===== src/rtl/hp_div_if.sv =====
// Handshake and operand/result bundle for the bfloat16 divider.
// The sequencer side uses the master modport; the divider uses the slave modport.
interface hp_div_if #(
  parameter int NEXP        = 8,
  parameter int NSIG        = 7,
  parameter int NTYPES      = 6,
  parameter int NEXCEPTIONS = 5
);
  logic                   in_valid;
  logic                   in_ready;
  logic [NEXP+NSIG:0]     a;
  logic [NEXP+NSIG:0]     b;
  logic                   out_valid;
  logic                   out_ready;
  logic [NEXP+NSIG:0]     q;
  logic [NTYPES-1:0]      bfFlags;
  logic [NEXCEPTIONS-1:0] exception;

  modport master (
    output in_valid, a, b, out_ready,
    input  in_ready, out_valid, q, bfFlags, exception
  );

  modport slave (
    input  in_valid, a, b, out_ready,
    output in_ready, out_valid, q, bfFlags, exception
  );
endinterface


===== src/rtl/hp_div.sv =====
// Multi-cycle bfloat16 divider q = a / b: restoring division, one quotient bit per cycle, RNE.
// Define HP_DIV_FTZ_EN to flush subnormal inputs and tiny results to signed zero.
module hp_div #(
  parameter int NEXP        = 8,
  parameter int NSIG        = 7,
  parameter int NTYPES      = 6,
  parameter int NEXCEPTIONS = 5
) (
  input  logic     clk,
  input  logic     rst,
  hp_div_if.slave  bus
);

  localparam int W    = NEXP + NSIG + 1;
  localparam int SIGW = NSIG + 1;
  localparam int QW   = NSIG + 3;
  localparam int RW   = SIGW + 2;
  localparam int EW   = NEXP + 2;
  localparam int SHW  = $clog2(SIGW + 1);
  localparam int CW   = $clog2(QW);
  localparam int PW   = NEXP + 1 + NSIG;

  localparam int C_ZERO = 0;
  localparam int C_SUB  = 1;
  localparam int C_NORM = 2;
  localparam int C_INF  = 3;
  localparam int C_SNAN = 4;
  localparam int C_QNAN = 5;

  localparam int X_INV = 0;
  localparam int X_DBZ = 1;
  localparam int X_OVF = 2;
  localparam int X_UNF = 3;
  localparam int X_INX = 4;

  localparam logic [EW-1:0]   BIAS_E   = EW'((1 << (NEXP - 1)) - 1);
  localparam logic [NEXP-1:0] EXP_ONES = {NEXP{1'b1}};
  localparam logic [W-1:0]    QNAN_VAL = {1'b0, {NEXP{1'b1}}, 1'b1, {(NSIG-1){1'b0}}};

  typedef enum logic [2:0] {
    S_IDLE  = 3'd0,
    S_PREP  = 3'd1,
    S_DIV   = 3'd2,
    S_ROUND = 3'd3,
    S_DONE  = 3'd4
  } state_t;

  function automatic logic [NTYPES-1:0] classify(input logic [W-1:0] x);
    logic [NEXP-1:0] ex;
    logic [NSIG-1:0] fr;
    ex = x[W-2:NSIG];
    fr = x[NSIG-1:0];
    classify = {NTYPES{1'b0}};
    if (ex == {NEXP{1'b0}}) begin
      if (fr == {NSIG{1'b0}}) classify[C_ZERO] = 1'b1;
      else                    classify[C_SUB]  = 1'b1;
    end else if (ex == EXP_ONES) begin
      if (fr == {NSIG{1'b0}}) classify[C_INF]  = 1'b1;
      else if (fr[NSIG-1])    classify[C_QNAN] = 1'b1;
      else                    classify[C_SNAN] = 1'b1;
    end else begin
      classify[C_NORM] = 1'b1;
    end
  endfunction

  function automatic logic [SHW-1:0] lead_zeros(input logic [SIGW-1:0] s);
    logic found;
    found      = 1'b0;
    lead_zeros = {SHW{1'b0}};
    for (int i = SIGW - 1; i >= 0; i--) begin
      if (!found) begin
        if (s[i]) found = 1'b1;
        else      lead_zeros = lead_zeros + SHW'(1);
      end
    end
  endfunction

  state_t                 state_q;
  logic                   in_ready_q;
  logic                   out_valid_q;
  logic [W-1:0]           a_q, b_q;
  logic                   sign_q;
  logic [EW-1:0]          e_q;
  logic [RW-1:0]          rem_q;
  logic [SIGW-1:0]        sigb_q;
  logic [QW-1:0]          quo_q;
  logic [CW-1:0]          cnt_q;
  logic [W-1:0]           q_q;
  logic [NTYPES-1:0]      cls_q;
  logic [NEXCEPTIONS-1:0] exc_q;

  assign bus.in_ready  = in_ready_q;
  assign bus.out_valid = out_valid_q;
  assign bus.q         = q_q;
  assign bus.bfFlags   = cls_q;
  assign bus.exception = exc_q;

  logic [NTYPES-1:0]      cls_a_s, cls_b_s;
  logic                   a_zero_s, b_zero_s, a_sub_s, b_sub_s;
  logic                   a_live_s, b_live_s;
  logic [SHW-1:0]         sh_a_s, sh_b_s;
  logic [SIGW-1:0]        sig_a_s, sig_b_s;
  logic [NEXP-1:0]        ea_s, eb_s;
  logic [EW-1:0]          e_base_s;
  logic                   sign_d;
  logic                   spec_d;
  logic [W-1:0]           spec_q_d;
  logic [NTYPES-1:0]      spec_cls_d;
  logic [NEXCEPTIONS-1:0] spec_exc_d;
  logic [EW-1:0]          prep_e_d;
  logic [RW-1:0]          prep_rem_d;

  // Operand classification, subnormal pre-normalisation and special-case selection.
  always_comb begin
    cls_a_s = classify(a_q);
    cls_b_s = classify(b_q);
`ifdef HP_DIV_FTZ_EN
    a_zero_s = cls_a_s[C_ZERO] | cls_a_s[C_SUB];
    b_zero_s = cls_b_s[C_ZERO] | cls_b_s[C_SUB];
    a_sub_s  = 1'b0;
    b_sub_s  = 1'b0;
`else
    a_zero_s = cls_a_s[C_ZERO];
    b_zero_s = cls_b_s[C_ZERO];
    a_sub_s  = cls_a_s[C_SUB];
    b_sub_s  = cls_b_s[C_SUB];
`endif
    a_live_s = cls_a_s[C_NORM] | a_sub_s;
    b_live_s = cls_b_s[C_NORM] | b_sub_s;
    sign_d   = a_q[W-1] ^ b_q[W-1];

    // A subnormal behaves as exponent 1 with its leading one shifted up to the hidden position.
    sh_a_s  = a_sub_s ? lead_zeros({1'b0, a_q[NSIG-1:0]}) : {SHW{1'b0}};
    sh_b_s  = b_sub_s ? lead_zeros({1'b0, b_q[NSIG-1:0]}) : {SHW{1'b0}};
    sig_a_s = {(a_q[W-2:NSIG] != {NEXP{1'b0}}), a_q[NSIG-1:0]} << sh_a_s;
    sig_b_s = {(b_q[W-2:NSIG] != {NEXP{1'b0}}), b_q[NSIG-1:0]} << sh_b_s;
    ea_s    = a_sub_s ? NEXP'(1) : a_q[W-2:NSIG];
    eb_s    = b_sub_s ? NEXP'(1) : b_q[W-2:NSIG];

    e_base_s = {2'b00, ea_s} - {2'b00, eb_s} + BIAS_E
             - {{(EW-SHW){1'b0}}, sh_a_s} + {{(EW-SHW){1'b0}}, sh_b_s};
    if (sig_a_s < sig_b_s) begin
      prep_rem_d = {1'b0, sig_a_s, 1'b0};
      prep_e_d   = e_base_s - EW'(1);
    end else begin
      prep_rem_d = {2'b00, sig_a_s};
      prep_e_d   = e_base_s;
    end

    spec_d     = 1'b1;
    spec_q_d   = {W{1'b0}};
    spec_cls_d = {NTYPES{1'b0}};
    spec_exc_d = {NEXCEPTIONS{1'b0}};
    if (cls_a_s[C_SNAN] | cls_a_s[C_QNAN] | cls_b_s[C_SNAN] | cls_b_s[C_QNAN]) begin
      spec_q_d          = QNAN_VAL;
      spec_cls_d[C_QNAN] = 1'b1;
      spec_exc_d[X_INV]  = cls_a_s[C_SNAN] | cls_b_s[C_SNAN];
    end else if ((a_zero_s & b_zero_s) | (cls_a_s[C_INF] & cls_b_s[C_INF])) begin
      spec_q_d          = QNAN_VAL;
      spec_cls_d[C_QNAN] = 1'b1;
      spec_exc_d[X_INV]  = 1'b1;
    end else if (cls_a_s[C_INF]) begin
      spec_q_d          = {sign_d, EXP_ONES, {NSIG{1'b0}}};
      spec_cls_d[C_INF] = 1'b1;
    end else if (b_zero_s) begin
      spec_q_d          = {sign_d, EXP_ONES, {NSIG{1'b0}}};
      spec_cls_d[C_INF] = 1'b1;
      spec_exc_d[X_DBZ] = 1'b1;
    end else if (a_live_s & b_live_s) begin
      spec_d = 1'b0;
    end else begin
      spec_q_d           = {sign_d, {(W-1){1'b0}}};
      spec_cls_d[C_ZERO] = 1'b1;
    end
  end

  logic [RW-1:0] div_rem_d;
  logic          div_bit_d;
  logic [RW-1:0] rem_diff_s;

  // One restoring step: subtract the divisor when it fits, then shift the partial remainder.
  always_comb begin
    rem_diff_s = rem_q - {2'b00, sigb_q};
    if (rem_q >= {2'b00, sigb_q}) begin
      div_bit_d = 1'b1;
      div_rem_d = {rem_diff_s[RW-2:0], 1'b0};
    end else begin
      div_bit_d = 1'b0;
      div_rem_d = {rem_q[RW-2:0], 1'b0};
    end
  end

  logic                   tiny_s;
  logic [QW-1:0]          mant_s;
  logic                   sticky_s;
  logic [NEXP:0]          exp_field_s;
  logic [NSIG-1:0]        frac_s;
  logic                   guard_s, round_s, up_s, inexact_s, ovf_s;
  logic [PW-1:0]          packed_s;
  logic [NEXP:0]          exp_res_s;
  logic [W-1:0]           rnd_q_d;
  logic [NTYPES-1:0]      rnd_cls_d;
  logic [NEXCEPTIONS-1:0] rnd_exc_d;
`ifndef HP_DIV_FTZ_EN
  localparam int          SAW     = $clog2(QW);
  localparam logic [QW-1:0] QONES = {QW{1'b1}};
  logic [EW-1:0]          sh_full_s;
  logic [SAW-1:0]         sh_s;
`endif

  // Denormalise tiny quotients, round to nearest even, and classify the packed result.
  always_comb begin
    tiny_s = e_q[EW-1] | (e_q == {EW{1'b0}});
`ifdef HP_DIV_FTZ_EN
    mant_s      = quo_q;
    sticky_s    = (rem_q != {RW{1'b0}});
    exp_field_s = e_q[NEXP:0];
`else
    sh_full_s = EW'(1) - e_q;
    sh_s      = sh_full_s[SAW-1:0];
    if (tiny_s) begin
      exp_field_s = {(NEXP+1){1'b0}};
      if (sh_full_s > EW'(QW - 1)) begin
        mant_s   = {QW{1'b0}};
        sticky_s = (rem_q != {RW{1'b0}}) | (|quo_q);
      end else begin
        mant_s   = quo_q >> sh_s;
        sticky_s = (rem_q != {RW{1'b0}}) | (|(quo_q & ~(QONES << sh_s)));
      end
    end else begin
      exp_field_s = e_q[NEXP:0];
      mant_s      = quo_q;
      sticky_s    = (rem_q != {RW{1'b0}});
    end
`endif
    frac_s    = mant_s[QW-2:2];
    guard_s   = mant_s[1];
    round_s   = mant_s[0];
    up_s      = guard_s & (round_s | sticky_s | frac_s[0]);
    inexact_s = guard_s | round_s | sticky_s;
    // The carry out of the fraction lands in the exponent, covering both 1.111.. and max-subnormal rollover.
    packed_s  = {exp_field_s, frac_s} + {{(PW-1){1'b0}}, up_s};
    exp_res_s = packed_s[PW-1:NSIG];
    ovf_s     = (exp_res_s >= {1'b0, EXP_ONES});

    rnd_q_d   = {W{1'b0}};
    rnd_cls_d = {NTYPES{1'b0}};
    rnd_exc_d = {NEXCEPTIONS{1'b0}};
`ifdef HP_DIV_FTZ_EN
    if (tiny_s) begin
      rnd_q_d            = {sign_q, {(W-1){1'b0}}};
      rnd_cls_d[C_ZERO]  = 1'b1;
      rnd_exc_d[X_UNF]   = 1'b1;
      rnd_exc_d[X_INX]   = 1'b1;
    end else
`endif
    if (ovf_s) begin
      rnd_q_d          = {sign_q, EXP_ONES, {NSIG{1'b0}}};
      rnd_cls_d[C_INF] = 1'b1;
      rnd_exc_d[X_OVF] = 1'b1;
      rnd_exc_d[X_INX] = 1'b1;
    end else begin
      rnd_q_d          = {sign_q, packed_s[PW-2:0]};
      rnd_exc_d[X_INX] = inexact_s;
      rnd_exc_d[X_UNF] = tiny_s & inexact_s;
      if (packed_s[PW-2:NSIG] != {NEXP{1'b0}}) begin
        rnd_cls_d[C_NORM] = 1'b1;
      end else if (packed_s[NSIG-1:0] != {NSIG{1'b0}}) begin
        rnd_cls_d[C_SUB] = 1'b1;
      end else begin
        rnd_cls_d[C_ZERO] = 1'b1;
      end
    end
  end

  // Control FSM with all datapath and output registers.
  always_ff @(posedge clk or posedge rst) begin
    if (rst) begin
      state_q     <= S_IDLE;
      in_ready_q  <= 1'b1;
      out_valid_q <= 1'b0;
      a_q         <= {W{1'b0}};
      b_q         <= {W{1'b0}};
      sign_q      <= 1'b0;
      e_q         <= {EW{1'b0}};
      rem_q       <= {RW{1'b0}};
      sigb_q      <= {SIGW{1'b0}};
      quo_q       <= {QW{1'b0}};
      cnt_q       <= {CW{1'b0}};
      q_q         <= {W{1'b0}};
      cls_q       <= {NTYPES{1'b0}};
      exc_q       <= {NEXCEPTIONS{1'b0}};
    end else begin
      case (state_q)
        S_IDLE: begin
          if (bus.in_valid) begin
            a_q        <= bus.a;
            b_q        <= bus.b;
            in_ready_q <= 1'b0;
            state_q    <= S_PREP;
          end
        end
        S_PREP: begin
          sign_q <= sign_d;
          if (spec_d) begin
            q_q         <= spec_q_d;
            cls_q       <= spec_cls_d;
            exc_q       <= spec_exc_d;
            out_valid_q <= 1'b1;
            state_q     <= S_DONE;
          end else begin
            e_q     <= prep_e_d;
            rem_q   <= prep_rem_d;
            sigb_q  <= sig_b_s;
            quo_q   <= {QW{1'b0}};
            cnt_q   <= {CW{1'b0}};
            state_q <= S_DIV;
          end
        end
        S_DIV: begin
          rem_q <= div_rem_d;
          quo_q <= {quo_q[QW-2:0], div_bit_d};
          cnt_q <= cnt_q + CW'(1);
          if (cnt_q == CW'(QW - 1)) state_q <= S_ROUND;
        end
        S_ROUND: begin
          q_q         <= rnd_q_d;
          cls_q       <= rnd_cls_d;
          exc_q       <= rnd_exc_d;
          out_valid_q <= 1'b1;
          state_q     <= S_DONE;
        end
        S_DONE: begin
          if (bus.out_ready) begin
            out_valid_q <= 1'b0;
            in_ready_q  <= 1'b1;
            state_q     <= S_IDLE;
          end
        end
        default: begin
          out_valid_q <= 1'b0;
          in_ready_q  <= 1'b1;
          state_q     <= S_IDLE;
        end
      endcase
    end
  end

endmodule


===== src/flat_wrapper.sv =====
// flat-port wrapper written by rule: the top's interface ports become plain ports
module hp_div_flat 
#(
  parameter int NEXP        = 8,
  parameter int NSIG        = 7,
  parameter int NTYPES      = 6,
  parameter int NEXCEPTIONS = 5
)
  (clk, rst, bus_in_valid, bus_a, bus_b, bus_out_ready, bus_in_ready, bus_out_valid, bus_q, bus_bfFlags, bus_exception);
  hp_div_if #(.NEXP(NEXP), .NSIG(NSIG), .NTYPES(NTYPES), .NEXCEPTIONS(NEXCEPTIONS)) bus_i ();
  input  logic clk;
  input  logic rst;
  input wire logic [$bits(bus_i.in_valid)-1:0] bus_in_valid;
  input wire logic [$bits(bus_i.a)-1:0] bus_a;
  input wire logic [$bits(bus_i.b)-1:0] bus_b;
  input wire logic [$bits(bus_i.out_ready)-1:0] bus_out_ready;
  output wire logic [$bits(bus_i.in_ready)-1:0] bus_in_ready;
  output wire logic [$bits(bus_i.out_valid)-1:0] bus_out_valid;
  output wire logic [$bits(bus_i.q)-1:0] bus_q;
  output wire logic [$bits(bus_i.bfFlags)-1:0] bus_bfFlags;
  output wire logic [$bits(bus_i.exception)-1:0] bus_exception;
  assign bus_i.in_valid = bus_in_valid;
  assign bus_i.a = bus_a;
  assign bus_i.b = bus_b;
  assign bus_i.out_ready = bus_out_ready;
  assign bus_in_ready = bus_i.in_ready;
  assign bus_out_valid = bus_i.out_valid;
  assign bus_q = bus_i.q;
  assign bus_bfFlags = bus_i.bfFlags;
  assign bus_exception = bus_i.exception;
  hp_div #(.NEXP(NEXP), .NSIG(NSIG), .NTYPES(NTYPES), .NEXCEPTIONS(NEXCEPTIONS)) u_core (.clk(clk), .rst(rst), .bus(bus_i));
endmodule

===== config.mk =====
export PLATFORM = ihp-sg13g2
export DESIGN_NAME = hp_div_flat
export DESIGN_NICKNAME = d
export VERILOG_FILES = /design/src/rtl/hp_div_if.sv /design/src/rtl/hp_div.sv /design/src/flat_wrapper.sv
export SDC_FILE = /design/constraint.sdc
export NUM_CORES = 1
export LEC_CHECK = 0
export ABC_AREA = 0
export BUFFER_PORTS_ARGS = -buffer_cell sg13g2_buf_1
export CAP_MARGIN = 20
export CORE_MARGIN = 24
export CORE_UTILIZATION = 30
export CTS_CLUSTER_DIAMETER = 120
export CTS_CLUSTER_SIZE = 8
export DETAILED_ROUTE_END_ITERATION = 6
export PLACE_DENSITY = 0.46
export SLEW_MARGIN = 20
export SYNTH_ARGS = -nofsm -noshare
export SYNTH_HDL_FRONTEND = slang
export SYNTH_SLANG_ARGS = --single-unit

===== constraint.sdc =====
create_clock -name clk -period 4.7 [get_ports clk]
set_input_delay 0.705 -clock clk [delete_from_list [all_inputs] [get_ports clk]]
set_output_delay 0.705 -clock clk [all_outputs]
set_load 0.05 [all_outputs]

### Word-level counts from Yosys, hierarchy flattened

Index checks and enable logic that the tools add are counted.
W data, S select, Z words.

* register bits after elaboration: 107
* input bits: 36
* output and inout port bits: 29
* logic and storage cells: 237

* add/sub/neg operators: 21
* equal/unequal tests: 12
* bitwise gates (word level): 25
* shifts and indexed selects: 4
* reductions and logical operators: 24
* muxes and demuxes: 133
* $lt $le $gt $ge: 4

Operators by type and width (number)
* $mux W4: 29
* $mux W16: 6
* $mux W1: 62
* $add A4 B1 Y4 const B: 11
* $mux W10: 4
* $pmux W10 S2: 2
* $mux W9: 4
* $pmux W16 S2: 1
* $reduce_bool A8 Y1: 3
* $mux W3: 7
* $reduce_or A10 Y1: 2
* $add A16 B1 Y16: 1
* $eq A8 B8 Y1 const B: 2
* $logic_not A8 Y1: 2
* $mux W8: 2
* $shl A8 B4 Y8: 2
* $mux W15: 1
* $pmux W3 S5: 1
* $logic_not A7 Y1: 2
* $mux W2: 7
* $or A1 B1 Y1: 14
* $pmux W6 S2: 1
* $add A10 B4 Y10: 1
* $add A10 B7 Y10 const B: 1
* 38 further kinds: 55

### Depth between registers and ports, before layout

Gate-level depths: netlist of run 1.

* word-level depth: 25
* mapped depth: 18
* gate-level depth less buffers: 12

### Worst setup path after synthesis of run 1

No wires, ideal clock.

* kind: register to register
* from: register u_core.a_q[0]
* to: register u_core.e_q[8]
* arrival: 2.268 ns
* data required time: 4.568 ns
* path slack: 2.300 ns
* library setup time: 0.132 ns
* cell stages (with the launch flop): 17
* path buffers: 4
* period minus slack after synthesis: 2.400 ns
* cells stage by stage: dfrbpq_1 > buf_2 > nor4_2 > and2_1 > buf_1 > or3_1 > buf_4 > mux2_1 > a221oi_1 > and2_1 > o21ai_1 > nor3_2 > nor3_1 > buf_2 > nor4_2 > or3_1 > nand4_1

* cells in the longest elaborated chain, start to end: 12
* elaborated cells on any way between the ends: 34
* those cells by class: add/sub: 5; order compare: 1; shift: 1; mux: 16; bitwise: 9; reduce/logical: 2

RTL lines
* start, declared: line hp_div.sv:81 `logic [W-1:0] a_q, b_q;`
* start signal, assigned: line hp_div.sv:282 `a_q <= {W{1'b0}};`
* start signal, assigned: line hp_div.sv:297 `a_q <= bus.a;`
* parallel branches: the longest is 12 deep, another holds $add A10 B7 Y10
* end signal, assigned: line hp_div.sv:285 `e_q <= {EW{1'b0}};`
* end signal, assigned: line hp_div.sv:312 `e_q <= prep_e_d;`
* end, declared: line hp_div.sv:83 `logic [EW-1:0] e_q;`

Parallel ways; which one is timed is not known.
A chain may end at the register's enable or synchronous reset.

### Final worst setup path of run 1

* from: register u_core.a_q[13]
* to: register u_core.e_q[6]

* cells in the longest elaborated chain, start to end: 12
* elaborated cells on any way between the ends: 32
* those cells by class: add/sub: 5; order compare: 1; eq/ne: 1; shift: 1; mux: 12; bitwise: 9; reduce/logical: 3

RTL lines
* parallel branches: the longest is 12 deep, another holds $add A10 B7 Y10

Parallel ways; which one is timed is not known.

==> results of run 1 <==
[area by class of cell]
class,count,area [um2]
clock buffers,17,749.3
inverters,51,277.6
flip-flops and latches,106,5193
fillers,3295,33150
clock inverters,6,32.66
tie cells,1,7.258
multi-input cells,807,8655
repair buffers,135,979.8
[worst max-delay path, delay by kind of cell (launching register included)]
family                 cells  cell delay [ns]
AO/OA/AOI/OAI              3             0.44
buffers and inverters      1             0.24
flip-flops                 1             0.26
multiplexers               1             0.30
AND/OR/NAND/NOR            8             1.88
[kinds of logic (layout without fill, tap and decap cells)]
kind of cell / count (synthesis) / after routing / share of synthesized area
AO/OA/AOI/OAI: 229 / 229 / 0.1568
other: 1 / 1 / 0.0004828
buffers and inverters: 154 / 209 / 0.07845
flip-flops: 106 / 106 / 0.3454
multiplexers: 73 / 73 / 0.09342
AND/OR/NAND/NOR: 455 / 455 / 0.2771
XOR/XNOR: 50 / 50 / 0.04828
[registers in the layout, summed over array words and instances, names as in the netlist]
signal	cells
u_core.a_q	16
u_core.b_q	16
u_core.bus.q	16
u_core.e_q	10
u_core.quo_q	10
u_core.rem_q	10
u_core.sigb_q	8
u_core.bus.bfFlags	5
u_core.bus.exception	5
u_core.cnt_q	4
u_core.state_q	3
u_core.bus.in_ready	1
u_core.bus.out_valid	1
u_core.sign_q	1
[cells in the mapped netlist (all sizes together)]
| library cell | n | share of area |
|---|---|---|
| a21o | 28 | 0.024 |
| a21oi | 54 | 0.033 |
| a221oi | 22 | 0.021 |
| a22oi | 27 | 0.019 |
| and2 | 24 | 0.014 |
| and3 | 9 | 0.0076 |
| and4 | 6 | 0.0058 |
| buf | 103 | 0.060 |
| dfrbpq | 106 | 0.35 |
| inv | 51 | 0.018 |
| mux2 | 69 | 0.083 |
| mux4 | 4 | 0.010 |
| nand2 | 98 | 0.048 |
| nand2b | 33 | 0.020 |
| nand3 | 56 | 0.034 |
| nand3b | 5 | 0.0042 |
| nand4 | 22 | 0.016 |
| nor2 | 90 | 0.043 |
| nor2b | 16 | 0.0097 |
| nor3 | 35 | 0.023 |
| nor4 | 23 | 0.024 |
| o21ai | 98 | 0.059 |
| or2 | 22 | 0.013 |
| or3 | 12 | 0.010 |
| or4 | 4 | 0.0039 |
| tielo | 1 | 0.00048 |
| xnor2 | 39 | 0.038 |
| xor2 | 11 | 0.011 |
[per-layer routing]
metal   vias up  routed length (um)  global-route usage  share of wire
Metal5        -                   0                   0              0
Metal4        0                 607           0.0002336          0.019
Metal3       93               15310             0.09966           0.47
Metal2     3464               16740              0.1412           0.51
Metal1     3900                   -                   -              -
[through the flow]
step / power [mW] / hold WS [ns] / area (um2)
global route: 6.170 / 0.3007 / 15890
global placement: 4.948 / 0.2708 / 15110
detailed placement: 4.940 / 0.2743 / 15110
CTS: 5.769 / 0.2831 / 15890
finish: 5.726 / 0.2773 / 15890
floorplan: 4.408 / 0.2706 / 15030
[path summary, 6_finish.rpt]
path                                                to  slack (ns)                         from
hold reg to reg            u_core.bus.q[1]$_DFFE_PP0P_        0.28  u_core.bus.q[1]$_DFFE_PP0P_
setup reg to reg             u_core.e_q[6]$_DFFE_PP0P_        1.46   u_core.a_q[13]$_DFFE_PP0P_
max in group asynchronous  u_core.quo_q[6]$_DFFE_PP0P_        2.99                          rst
setup / recovery             u_core.e_q[6]$_DFFE_PP0P_        1.46   u_core.a_q[13]$_DFFE_PP0P_
hold / removal             u_core.bus.q[1]$_DFFE_PP0P_        0.28  u_core.bus.q[1]$_DFFE_PP0P_
min in group asynchronous    u_core.sign_q$_DFFE_PP0P_        0.82                          rst
[power breakdown]
part           internal, mW  total, mW  switching [mW]
clock                 0.514      0.811           0.295
sequential             1.74       2.01           0.274
combinational          1.21       2.90            1.69
total                  3.46       5.73            2.26
==> impl_metrics.toml, run 1 <==
[outcome]
outcome = "complete, but fails checks"
violations = "max-fanout violations"

[floorplanning]
die_w_um = 271.9
initial_utilization = 0.3066
die_area_um2 = 73910
rows = 58
nWellTaps = 0
die_y_um = 271.9
core_um2 = 49040
io_pins = 65

[clock_tree]
cts_htree_levels = 4
worstSkewPairLatency_ns = 0.31
cts_resized = 0
cts_root_buf = "buf_8"
cts_tree = "built"
cts_buffer_depth = 2
cts_setup_buffers = 0
numCtsBuffers = 17
cts.sinks = 106
clkSlewWorstSetupHoldPaths_ns = 0.03
cts_hold_buf = 0

[worst_setup_path]
setup.worst_path.start_class = "register"
path_max_fanout = 8
crit_chain = "nor4_2 -> nand2_1 -> nor3_1 -> mux2_1 -> nand2b_1 -> a21o_1 -> a221oi_1 -> nor3_2 -> nor3_1 -> buf_1 -> or3_1 -> a221oi_1 -> or3_1"
max_stage_delay_ns = 0.57
crit_arrival_ns = 3.42
crit_required_ns = 4.88
end_kind = "register"
path_class = "reg2reg"
critPathSlowestCell = "nor3_1"
ff2ff_path_depth = 13

[final_layout]
nNetsFinal = 1155
layout_common_cells = "buf_1 (135), dfrbpq_1 (106), o21ai_1 (98)"
finalNonFillerCells = 1123
drive_gt1_frac = 0.03206
fin_util = 0.3241
area.growth.synth_to_final_pct = 5.720
final_common_cell = "buf_1"
diodes = 0

[global_routing]
grt_max_degree = 17
grt_pass1_vias = 7772
overflow = 0
groute.usage.overall = 0.05926
grt_pass1_wl_um = 51450
antenna_found_initial = 0

[placement]
gp_congestion = 0.4812
dp.cells = 1100
dp_hpwl_um = 26080
io_buffers = 63
dp_slack_ns = 1.499

[logic_synthesis]
syn_inst = 1068
syn_nets = 1104
yosys_warnings = 1
yosysSeqAreaShare = 0.3454
synth_area_per_cell_um2 = 14.08
synth_area_um2 = 15030
synth.distinct_cells = 35
ys_seq_elements = 106

[sta]
drv_fanout = 1
fin_tns_setup_ns = 0
rsz0062_at_grt = "no"
fin_ws_ns = 1.465
skew_ns = 0.005773
clock.fmax_mhz = 309.1
tightest_slew_ns = 0.6537
finalHoldViolCount = 0
fin_crit_ns = 3.235
slew-limit-headroom = 0.7393
finalSetupViolations = 0
final_max_slew_viol_count = 0
fin_crit_sh = 0.6884

[power_and_ir_drop]
leakage_nw = 2130
ir_worst_vdd_mv = 13.18
power.density_nw_per_um2 = 360.3

[routing]
vias = 7457
vias_per_cell = 6.640
drt_iter0_drc = 346
wirelength_um = 32660
wl_per_cell_um = 29.08
drc = 0
detail-route-antenna-nets = 0
first_pass_iters = 4

[hold_path]
min_path_type = "reg2reg"
hold_depth = 2

[flow_run]
cap_violations = 0
Power figures use the tool's default switching activity.
==> inputs of run 2 (changes only) <==
--- a/config.mk
+++ b/config.mk
@@ -13,7 +13,7 @@
 export CTS_CLUSTER_DIAMETER = 120
 export CTS_CLUSTER_SIZE = 8
 export DETAILED_ROUTE_END_ITERATION = 6
-export PLACE_DENSITY = 0.46
+export PLACE_DENSITY = 0.48
 export SLEW_MARGIN = 20
 export SYNTH_ARGS = -nofsm -noshare
 export SYNTH_HDL_FRONTEND = slang
==> constraint.sdc (replaced) <==
create_clock -name clk -period 2.9 [get_ports clk]
set_input_delay 0.435 -clock clk [delete_from_list [all_inputs] [get_ports clk]]
set_output_delay 0.435 -clock clk [all_outputs]
set_load 0.05 [all_outputs]
==> run 2 against run 1 <==
Effect of this change: the flow still finishes with violations (max-fanout violations); sequential power up 64%; clock-buffer cell count unchanged; cell count up 2.8%; register-to-register slack worse by 1.2 ns; largest power group unchanged; highest routed layer unchanged.
==> impl_metrics.toml, run 2 (synthesized netlist as in run 1, its figures left out) <==
[outcome]
outcome = "complete, but fails checks"
violations = "max-fanout violations"

[power_and_ir_drop]
leakage_nw = 2110
ir_worst_vdd_mv = 7.874
power.density_nw_per_um2 = 579.4

[placement]
io_buffers = 63
dp_hpwl_um = 26190
gp_congestion = 0.4907

[global_routing]
grt_pass1_wl_um = 50980
overflow = 0
grt_max_degree = 17
groute.usage.overall = 0.05822
antenna_found_initial = 0
grt_pass1_vias = 7883

[hold_path]
min_path_type = "reg2reg"

[routing]
wl_metal4_um = 875
top_layer = "Metal4"
wl_per_cell_um = 28.18
wirelength_um = 32520
first_pass_iters = 4
drt_iter0_drc = 418
vias = 7580
wl_metal3_um = 15210
detail-route-antenna-nets = 0
drc = 0
wl_metal2_um = 16430
vias_per_cell = 6.568

[sta]
slew-limit-headroom = 0.8267
fin_crit_ns = 2.671
drv_fanout = 1
fin_crit_sh = 0.9210
finalHoldViolCount = 0
rsz0062_at_grt = "no"
final_max_slew_viol_count = 0
finalSetupViolations = 0
fin_tns_setup_ns = 0
skew_ns = 0.007512
clock.fmax_mhz = 374.4
tightest_slew_ns = 0.4345

[floorplanning]
nWellTaps = 0
die_y_um = 271.9
die_w_um = 271.9
io_pins = 65
rows = 58
initial_utilization = 0.3066
core_um2 = 49040
die_area_um2 = 73910

[worst_setup_path]
reg2reg_slack_ns = 0.23
r2r_end = "u_core.e_q[8]$_DFFE_PP0P_"
setup.worst_path.start_class = "register"
path_class = "reg2reg"
path_max_fanout = 8
crit_arrival_ns = 2.84
critPathLaunch = "u_core.a_q[13]$_DFFE_PP0P_"
r2r_start = "u_core.a_q[13]$_DFFE_PP0P_"
end_kind = "register"
ff2ff_path_depth = 13
crit_required_ns = 3.07
worstSetupEndpoint = "u_core.e_q[8]$_DFFE_PP0P_"

[final_layout]
diodes = 0
layout_common_cells = "buf_1 (158), dfrbpq_1 (106), o21ai_1 (98)"
drive_gt1_frac = 0.04246
nNetsFinal = 1186
final_common_cell = "buf_1"
area.growth.synth_to_final_pct = 7.603
fin_util = 0.3299

[flow_run]
cap_violations = 0

[clock_tree]
worstSkewPairLatency_ns = 0.30
cts_buffer_depth = 2
numCtsBuffers = 17
cts_hold_buf = 0
cts.sinks = 106
cts_tree = "built"
cts_root_buf = "buf_8"
cts_htree_levels = 4
clkSlewWorstSetupHoldPaths_ns = 0.03
## run 2: changes by cell type in the layout (fill, tap and decap cells not counted), sizes merged
cell | before | now
buf | 152 | 183
## run 2: repair_timing
action                                  in CTS  in global routing
resized for setup                            0                  5
endpoints found under the setup margin       0                 11
setup buffers                                0                  9
## run 2: worst min path at each step
stage	depth (start not counted)	startpoint	endpoint
2_1_floorplan	2	u_core.sigb_q[0]$_DFFE_PP0P_	u_core.sigb_q[0]$_DFFE_PP0P_
3_3_place_gp	2	u_core.bus.q[5]$_DFFE_PP0P_	u_core.bus.q[5]$_DFFE_PP0P_
3_5_place_dp	2	u_core.bus.q[5]$_DFFE_PP0P_	u_core.bus.q[5]$_DFFE_PP0P_
4_1_cts	2	u_core.bus.q[5]$_DFFE_PP0P_	u_core.bus.q[5]$_DFFE_PP0P_
5_1_grt	2	bus_b[15]	u_core.b_q[15]$_DFFE_PP0P_
6_report	2	u_core.bus.q[3]$_DFFE_PP0P_	u_core.bus.q[3]$_DFFE_PP0P_
## run 2: routing by layer
| layer | GRT usage | up-vias |
|---|---|---|
| Metal1 | - | 3963 |
| Metal2 | 0.1356 | 3484 |
| Metal4 | 0 | 0 |
| Metal5 | 0 | - |
| Metal3 | 0.1006 | 133 |
## run 2: final cells by class
type	instances	area [um2]
Fill cell	3309	32860
Timing Repair Buffer	166	1225
Clock buffer	17	749.3
Multi-Input combinational cell	807	8691
Sequential cell	106	5193
Tie cell	1	7.258
Clock inverter	6	32.66
Inverter	51	279.4
## run 2: critical path: stages, from the launching register on
cell	delay, ns
dfrbpq_1	0.26
nor4_2	0.22
nand2_1	0.23
or3_1	0.24
mux2_1	0.15
a221oi_1	0.25
and2_1	0.16
o21ai_1	0.10
nor3_2	0.16
nor3_1	0.09
buf_1	0.15
nor4_2	0.28
or3_1	0.16
nand4_1	0.09
## run 2: power by group
group / switching, mW / internal (mW) / total (mW)
Combinational: 2.74 / 2.05 / 4.79
Clock: 0.461 / 0.833 / 1.30
Sequential: 0.475 / 2.82 / 3.29
Total: 3.68 / 5.69 / 9.37
## run 2: per-stage QoR
step                std cells  instance area [um2]  hold slack [ns]  power [mW]  setup slack [ns]
global route             1154                16180           0.2887       10.08          0.002277
finish                   1154                16180           0.2798       9.373            0.2291
detailed placement       1122                15280           0.2754       8.052            0.1227
floorplan                1068                15030           0.2706       7.143            0.4353
global placement         1122                15280           0.2719       8.062            0.1848
CTS                      1145                16070           0.2846       9.370            0.1079
==> inputs of run 3 (changes only) <==
--- a/config.mk
+++ b/config.mk
@@ -9,11 +9,11 @@
 export BUFFER_PORTS_ARGS = -buffer_cell sg13g2_buf_1
 export CAP_MARGIN = 20
 export CORE_MARGIN = 24
-export CORE_UTILIZATION = 30
+export CORE_UTILIZATION = 55
 export CTS_CLUSTER_DIAMETER = 120
 export CTS_CLUSTER_SIZE = 8
 export DETAILED_ROUTE_END_ITERATION = 6
-export PLACE_DENSITY = 0.48
+export PLACE_DENSITY = 0.79
 export SLEW_MARGIN = 20
 export SYNTH_ARGS = -nofsm -noshare
 export SYNTH_HDL_FRONTEND = slang
==> run 3 against run 2 <==
Effect of this change: the flow still finishes with violations (max-fanout violations); maximum frequency down 1.7%; global-route usage up 2.7 points; sequential cell count unchanged; highest routed layer is now Metal5.
==> impl_metrics.toml, run 3 (synthesized netlist as in run 1, its figures left out) <==
[outcome]
outcome = "complete, but fails checks"
violations = "max-fanout violations"

[routing]
drc = 0
vias = 7706
vias_per_cell = 6.754
detail-route-antenna-nets = 0
wl_metal2_um = 15190
wl_per_cell_um = 25.33
wl_metal4_um = 1478
wirelength_um = 28900
first_pass_iters = 5
wl_metal3_um = 12210
drt_iter0_drc = 495

[sta]
fin_crit_sh = 0.9369
drv_fanout = 1
tightest_slew_ns = 0.4610
finalSetupViolations = 0
fin_ws_ns = 0.1830
slew-limit-headroom = 0.8161
fin_crit_ns = 2.717
clock.fmax_mhz = 368.0
fin_tns_setup_ns = 0
final_max_slew_viol_count = 0
skew_ns = 0.008104
finalHoldViolCount = 0

[floorplanning]
die_w_um = 213.3
io_pins = 65
core_um2 = 26840
die_y_um = 213.3
nWellTaps = 0
rows = 43
initial_utilization = 0.5602
die_area_um2 = 45510

[global_routing]
grt_max_degree = 17
overflow = 0
grt_pass1_vias = 7453
grt_pass1_wl_um = 46520
groute.usage.overall = 0.08486
antenna_found_initial = 0

[power_and_ir_drop]
leakage_nw = 753.5
ir_worst_vdd_mv = 10.36
p_total_mw = 9.292
power_frac_comb = 0.513
p_sw_mw = 3.626
p_seq_frac = 0.352
power.density_nw_per_um2 = 578.7
power.share.switching = 0.3903
internal_power_mw = 5.665
p_clk_frac = 0.135

[clock_tree]
worstSkewPairLatency_ns = 0.30
cts_htree_levels = 4
clkSlewWorstSetupHoldPaths_ns = 0.03
cts_buffer_depth = 2
cts_root_buf = "buf_8"
numCtsBuffers = 17
cts.sinks = 106
cts_hold_buf = 0
cts_tree = "built"

[worst_setup_path]
crit_chain = "nor4_2 -> nand2_2 -> a21oi_1 -> o21ai_1 -> o21ai_1 -> nand3_1 -> a221oi_1 -> buf_2 -> mux2_1 -> xor2_1 -> nor4_2 -> or3_1 -> nand4_1"
end_kind = "register"
max_stage_delay_ns = 0.29
critPathSlowestCell = "nor4_2"
reg2reg_slack_ns = 0.18
crit_arrival_ns = 2.89
path_max_fanout = 7
setup.worst_path.start_class = "register"
crit_required_ns = 3.08
r2r_start = "u_core.b_q[0]$_DFFE_PP0P_"
r2r_end = "u_core.e_q[8]$_DFFE_PP0P_"
ff2ff_path_depth = 13
path_class = "reg2reg"

[hold_path]
hold_path.startpoint = "u_core.bus.q[1]$_DFFE_PP0P_"
holdPathEnd = "u_core.bus.q[1]$_DFFE_PP0P_"
hold_depth = 2
min_path_type = "reg2reg"

[placement]
dp_hpwl_um = 23130
gp_congestion = 0.5630
dp.cells = 1114
dp_slack_ns = 0.1210
io_buffers = 63

[final_layout]
nNetsFinal = 1173
layout_common_cells = "buf_1 (149), dfrbpq_1 (106), o21ai_1 (98)"
drive_gt1_frac = 0.03681
nFillCells = 1474
area.growth.synth_to_final_pct = 6.794
finalNonFillerCells = 1141
diodes = 0
final_common_cell = "buf_1"

[flow_run]
cap_violations = 0
-- run 3: final cells by class --
cell class / instances / area [um2] / share of cell area
multi-input combinational: 807 / 8673 / 0.5402
sequential: 106 / 5193 / 0.3234
timing repair buffer: 153 / 1123 / 0.06995
clock buffer: 17 / 749.3 / 0.04667
inverter: 51 / 277.6 / 0.01729
clock inverter: 6 / 32.66 / 0.002034
tie: 1 / 7.258 / 0.0004520
-- run 3: repair_timing --
action                     CTS  global route
setup endpoints to repair    0             6
gates resized for setup      0             2
setup buffers                0             4
-- run 3: critical path, delay by kind of cell, from the launching register on --
| kind | cells | cell delay [ns] |
|---|---|---|
| multiplexers | 1 | 0.17 |
| buffers and inverters | 1 | 0.15 |
| AND/OR/NAND/NOR | 6 | 1.10 |
| flip-flops | 1 | 0.22 |
| AO/OA/AOI/OAI | 4 | 0.79 |
| XOR/XNOR | 1 | 0.15 |
-- run 3: layer usage --
layer,GRT usage,vias to the layer above,part of all wire
Metal1,-,3941,-
Metal2,0.2215,3496,0.53
Metal3,0.1275,267,0.42
Metal4,0.001173,2,0.051
Metal5,0,-,0.00093
-- run 3: worst max-delay path by stage --
| stage | start | to | slack (ns) | cells past startpoint |
|---|---|---|---|---|
| finish | u_core.b_q[0]$_DFFE_PP0P_ | u_core.e_q[8]$_DFFE_PP0P_ | 0.18 | 13 |
| global route | u_core.a_q[13]$_DFFE_PP0P_ | u_core.e_q[6]$_DFFE_PP0P_ | -0.007 | 15 |
| CTS | u_core.b_q[0]$_DFFE_PP0P_ | u_core.e_q[8]$_DFFE_PP0P_ | 0.11 | 12 |
| detailed placement | u_core.b_q[0]$_DFFE_PP0P_ | u_core.e_q[8]$_DFFE_PP0P_ | 0.12 | 12 |
| global placement | u_core.a_q[13]$_DFFE_PP0P_ | u_core.e_q[9]$_DFFE_PP0P_ | 0.20 | 14 |
| floorplan | rst | u_core.a_q[0]$_DFFE_PP0P_ | 0.44 | 1 |
-- run 3: metrics by stage --
step	cell area, um2	util	hold WS, ns
CTS	16000	0.5963	0.2842
detailed placement	15220	0.5672	0.2759
global route	16060	0.5982	0.2861
finish	16060	0.5982	0.2828
global placement	15220	0.5672	0.2715
floorplan	15030	-	0.2706
-- run 3: power by group through the flow --
stage | Combinational, mW | Clock [mW] | Sequential, mW
after global routing | 5.23 | 1.32 | 3.34
final | 4.77 | 1.25 | 3.27
after CTS | 4.66 | 1.27 | 3.27
after detailed placement | 4.65 | 0 | 3.29
after global placement | 4.55 | 0 | 3.27
after floorplan | 3.98 | 0 | 3.17
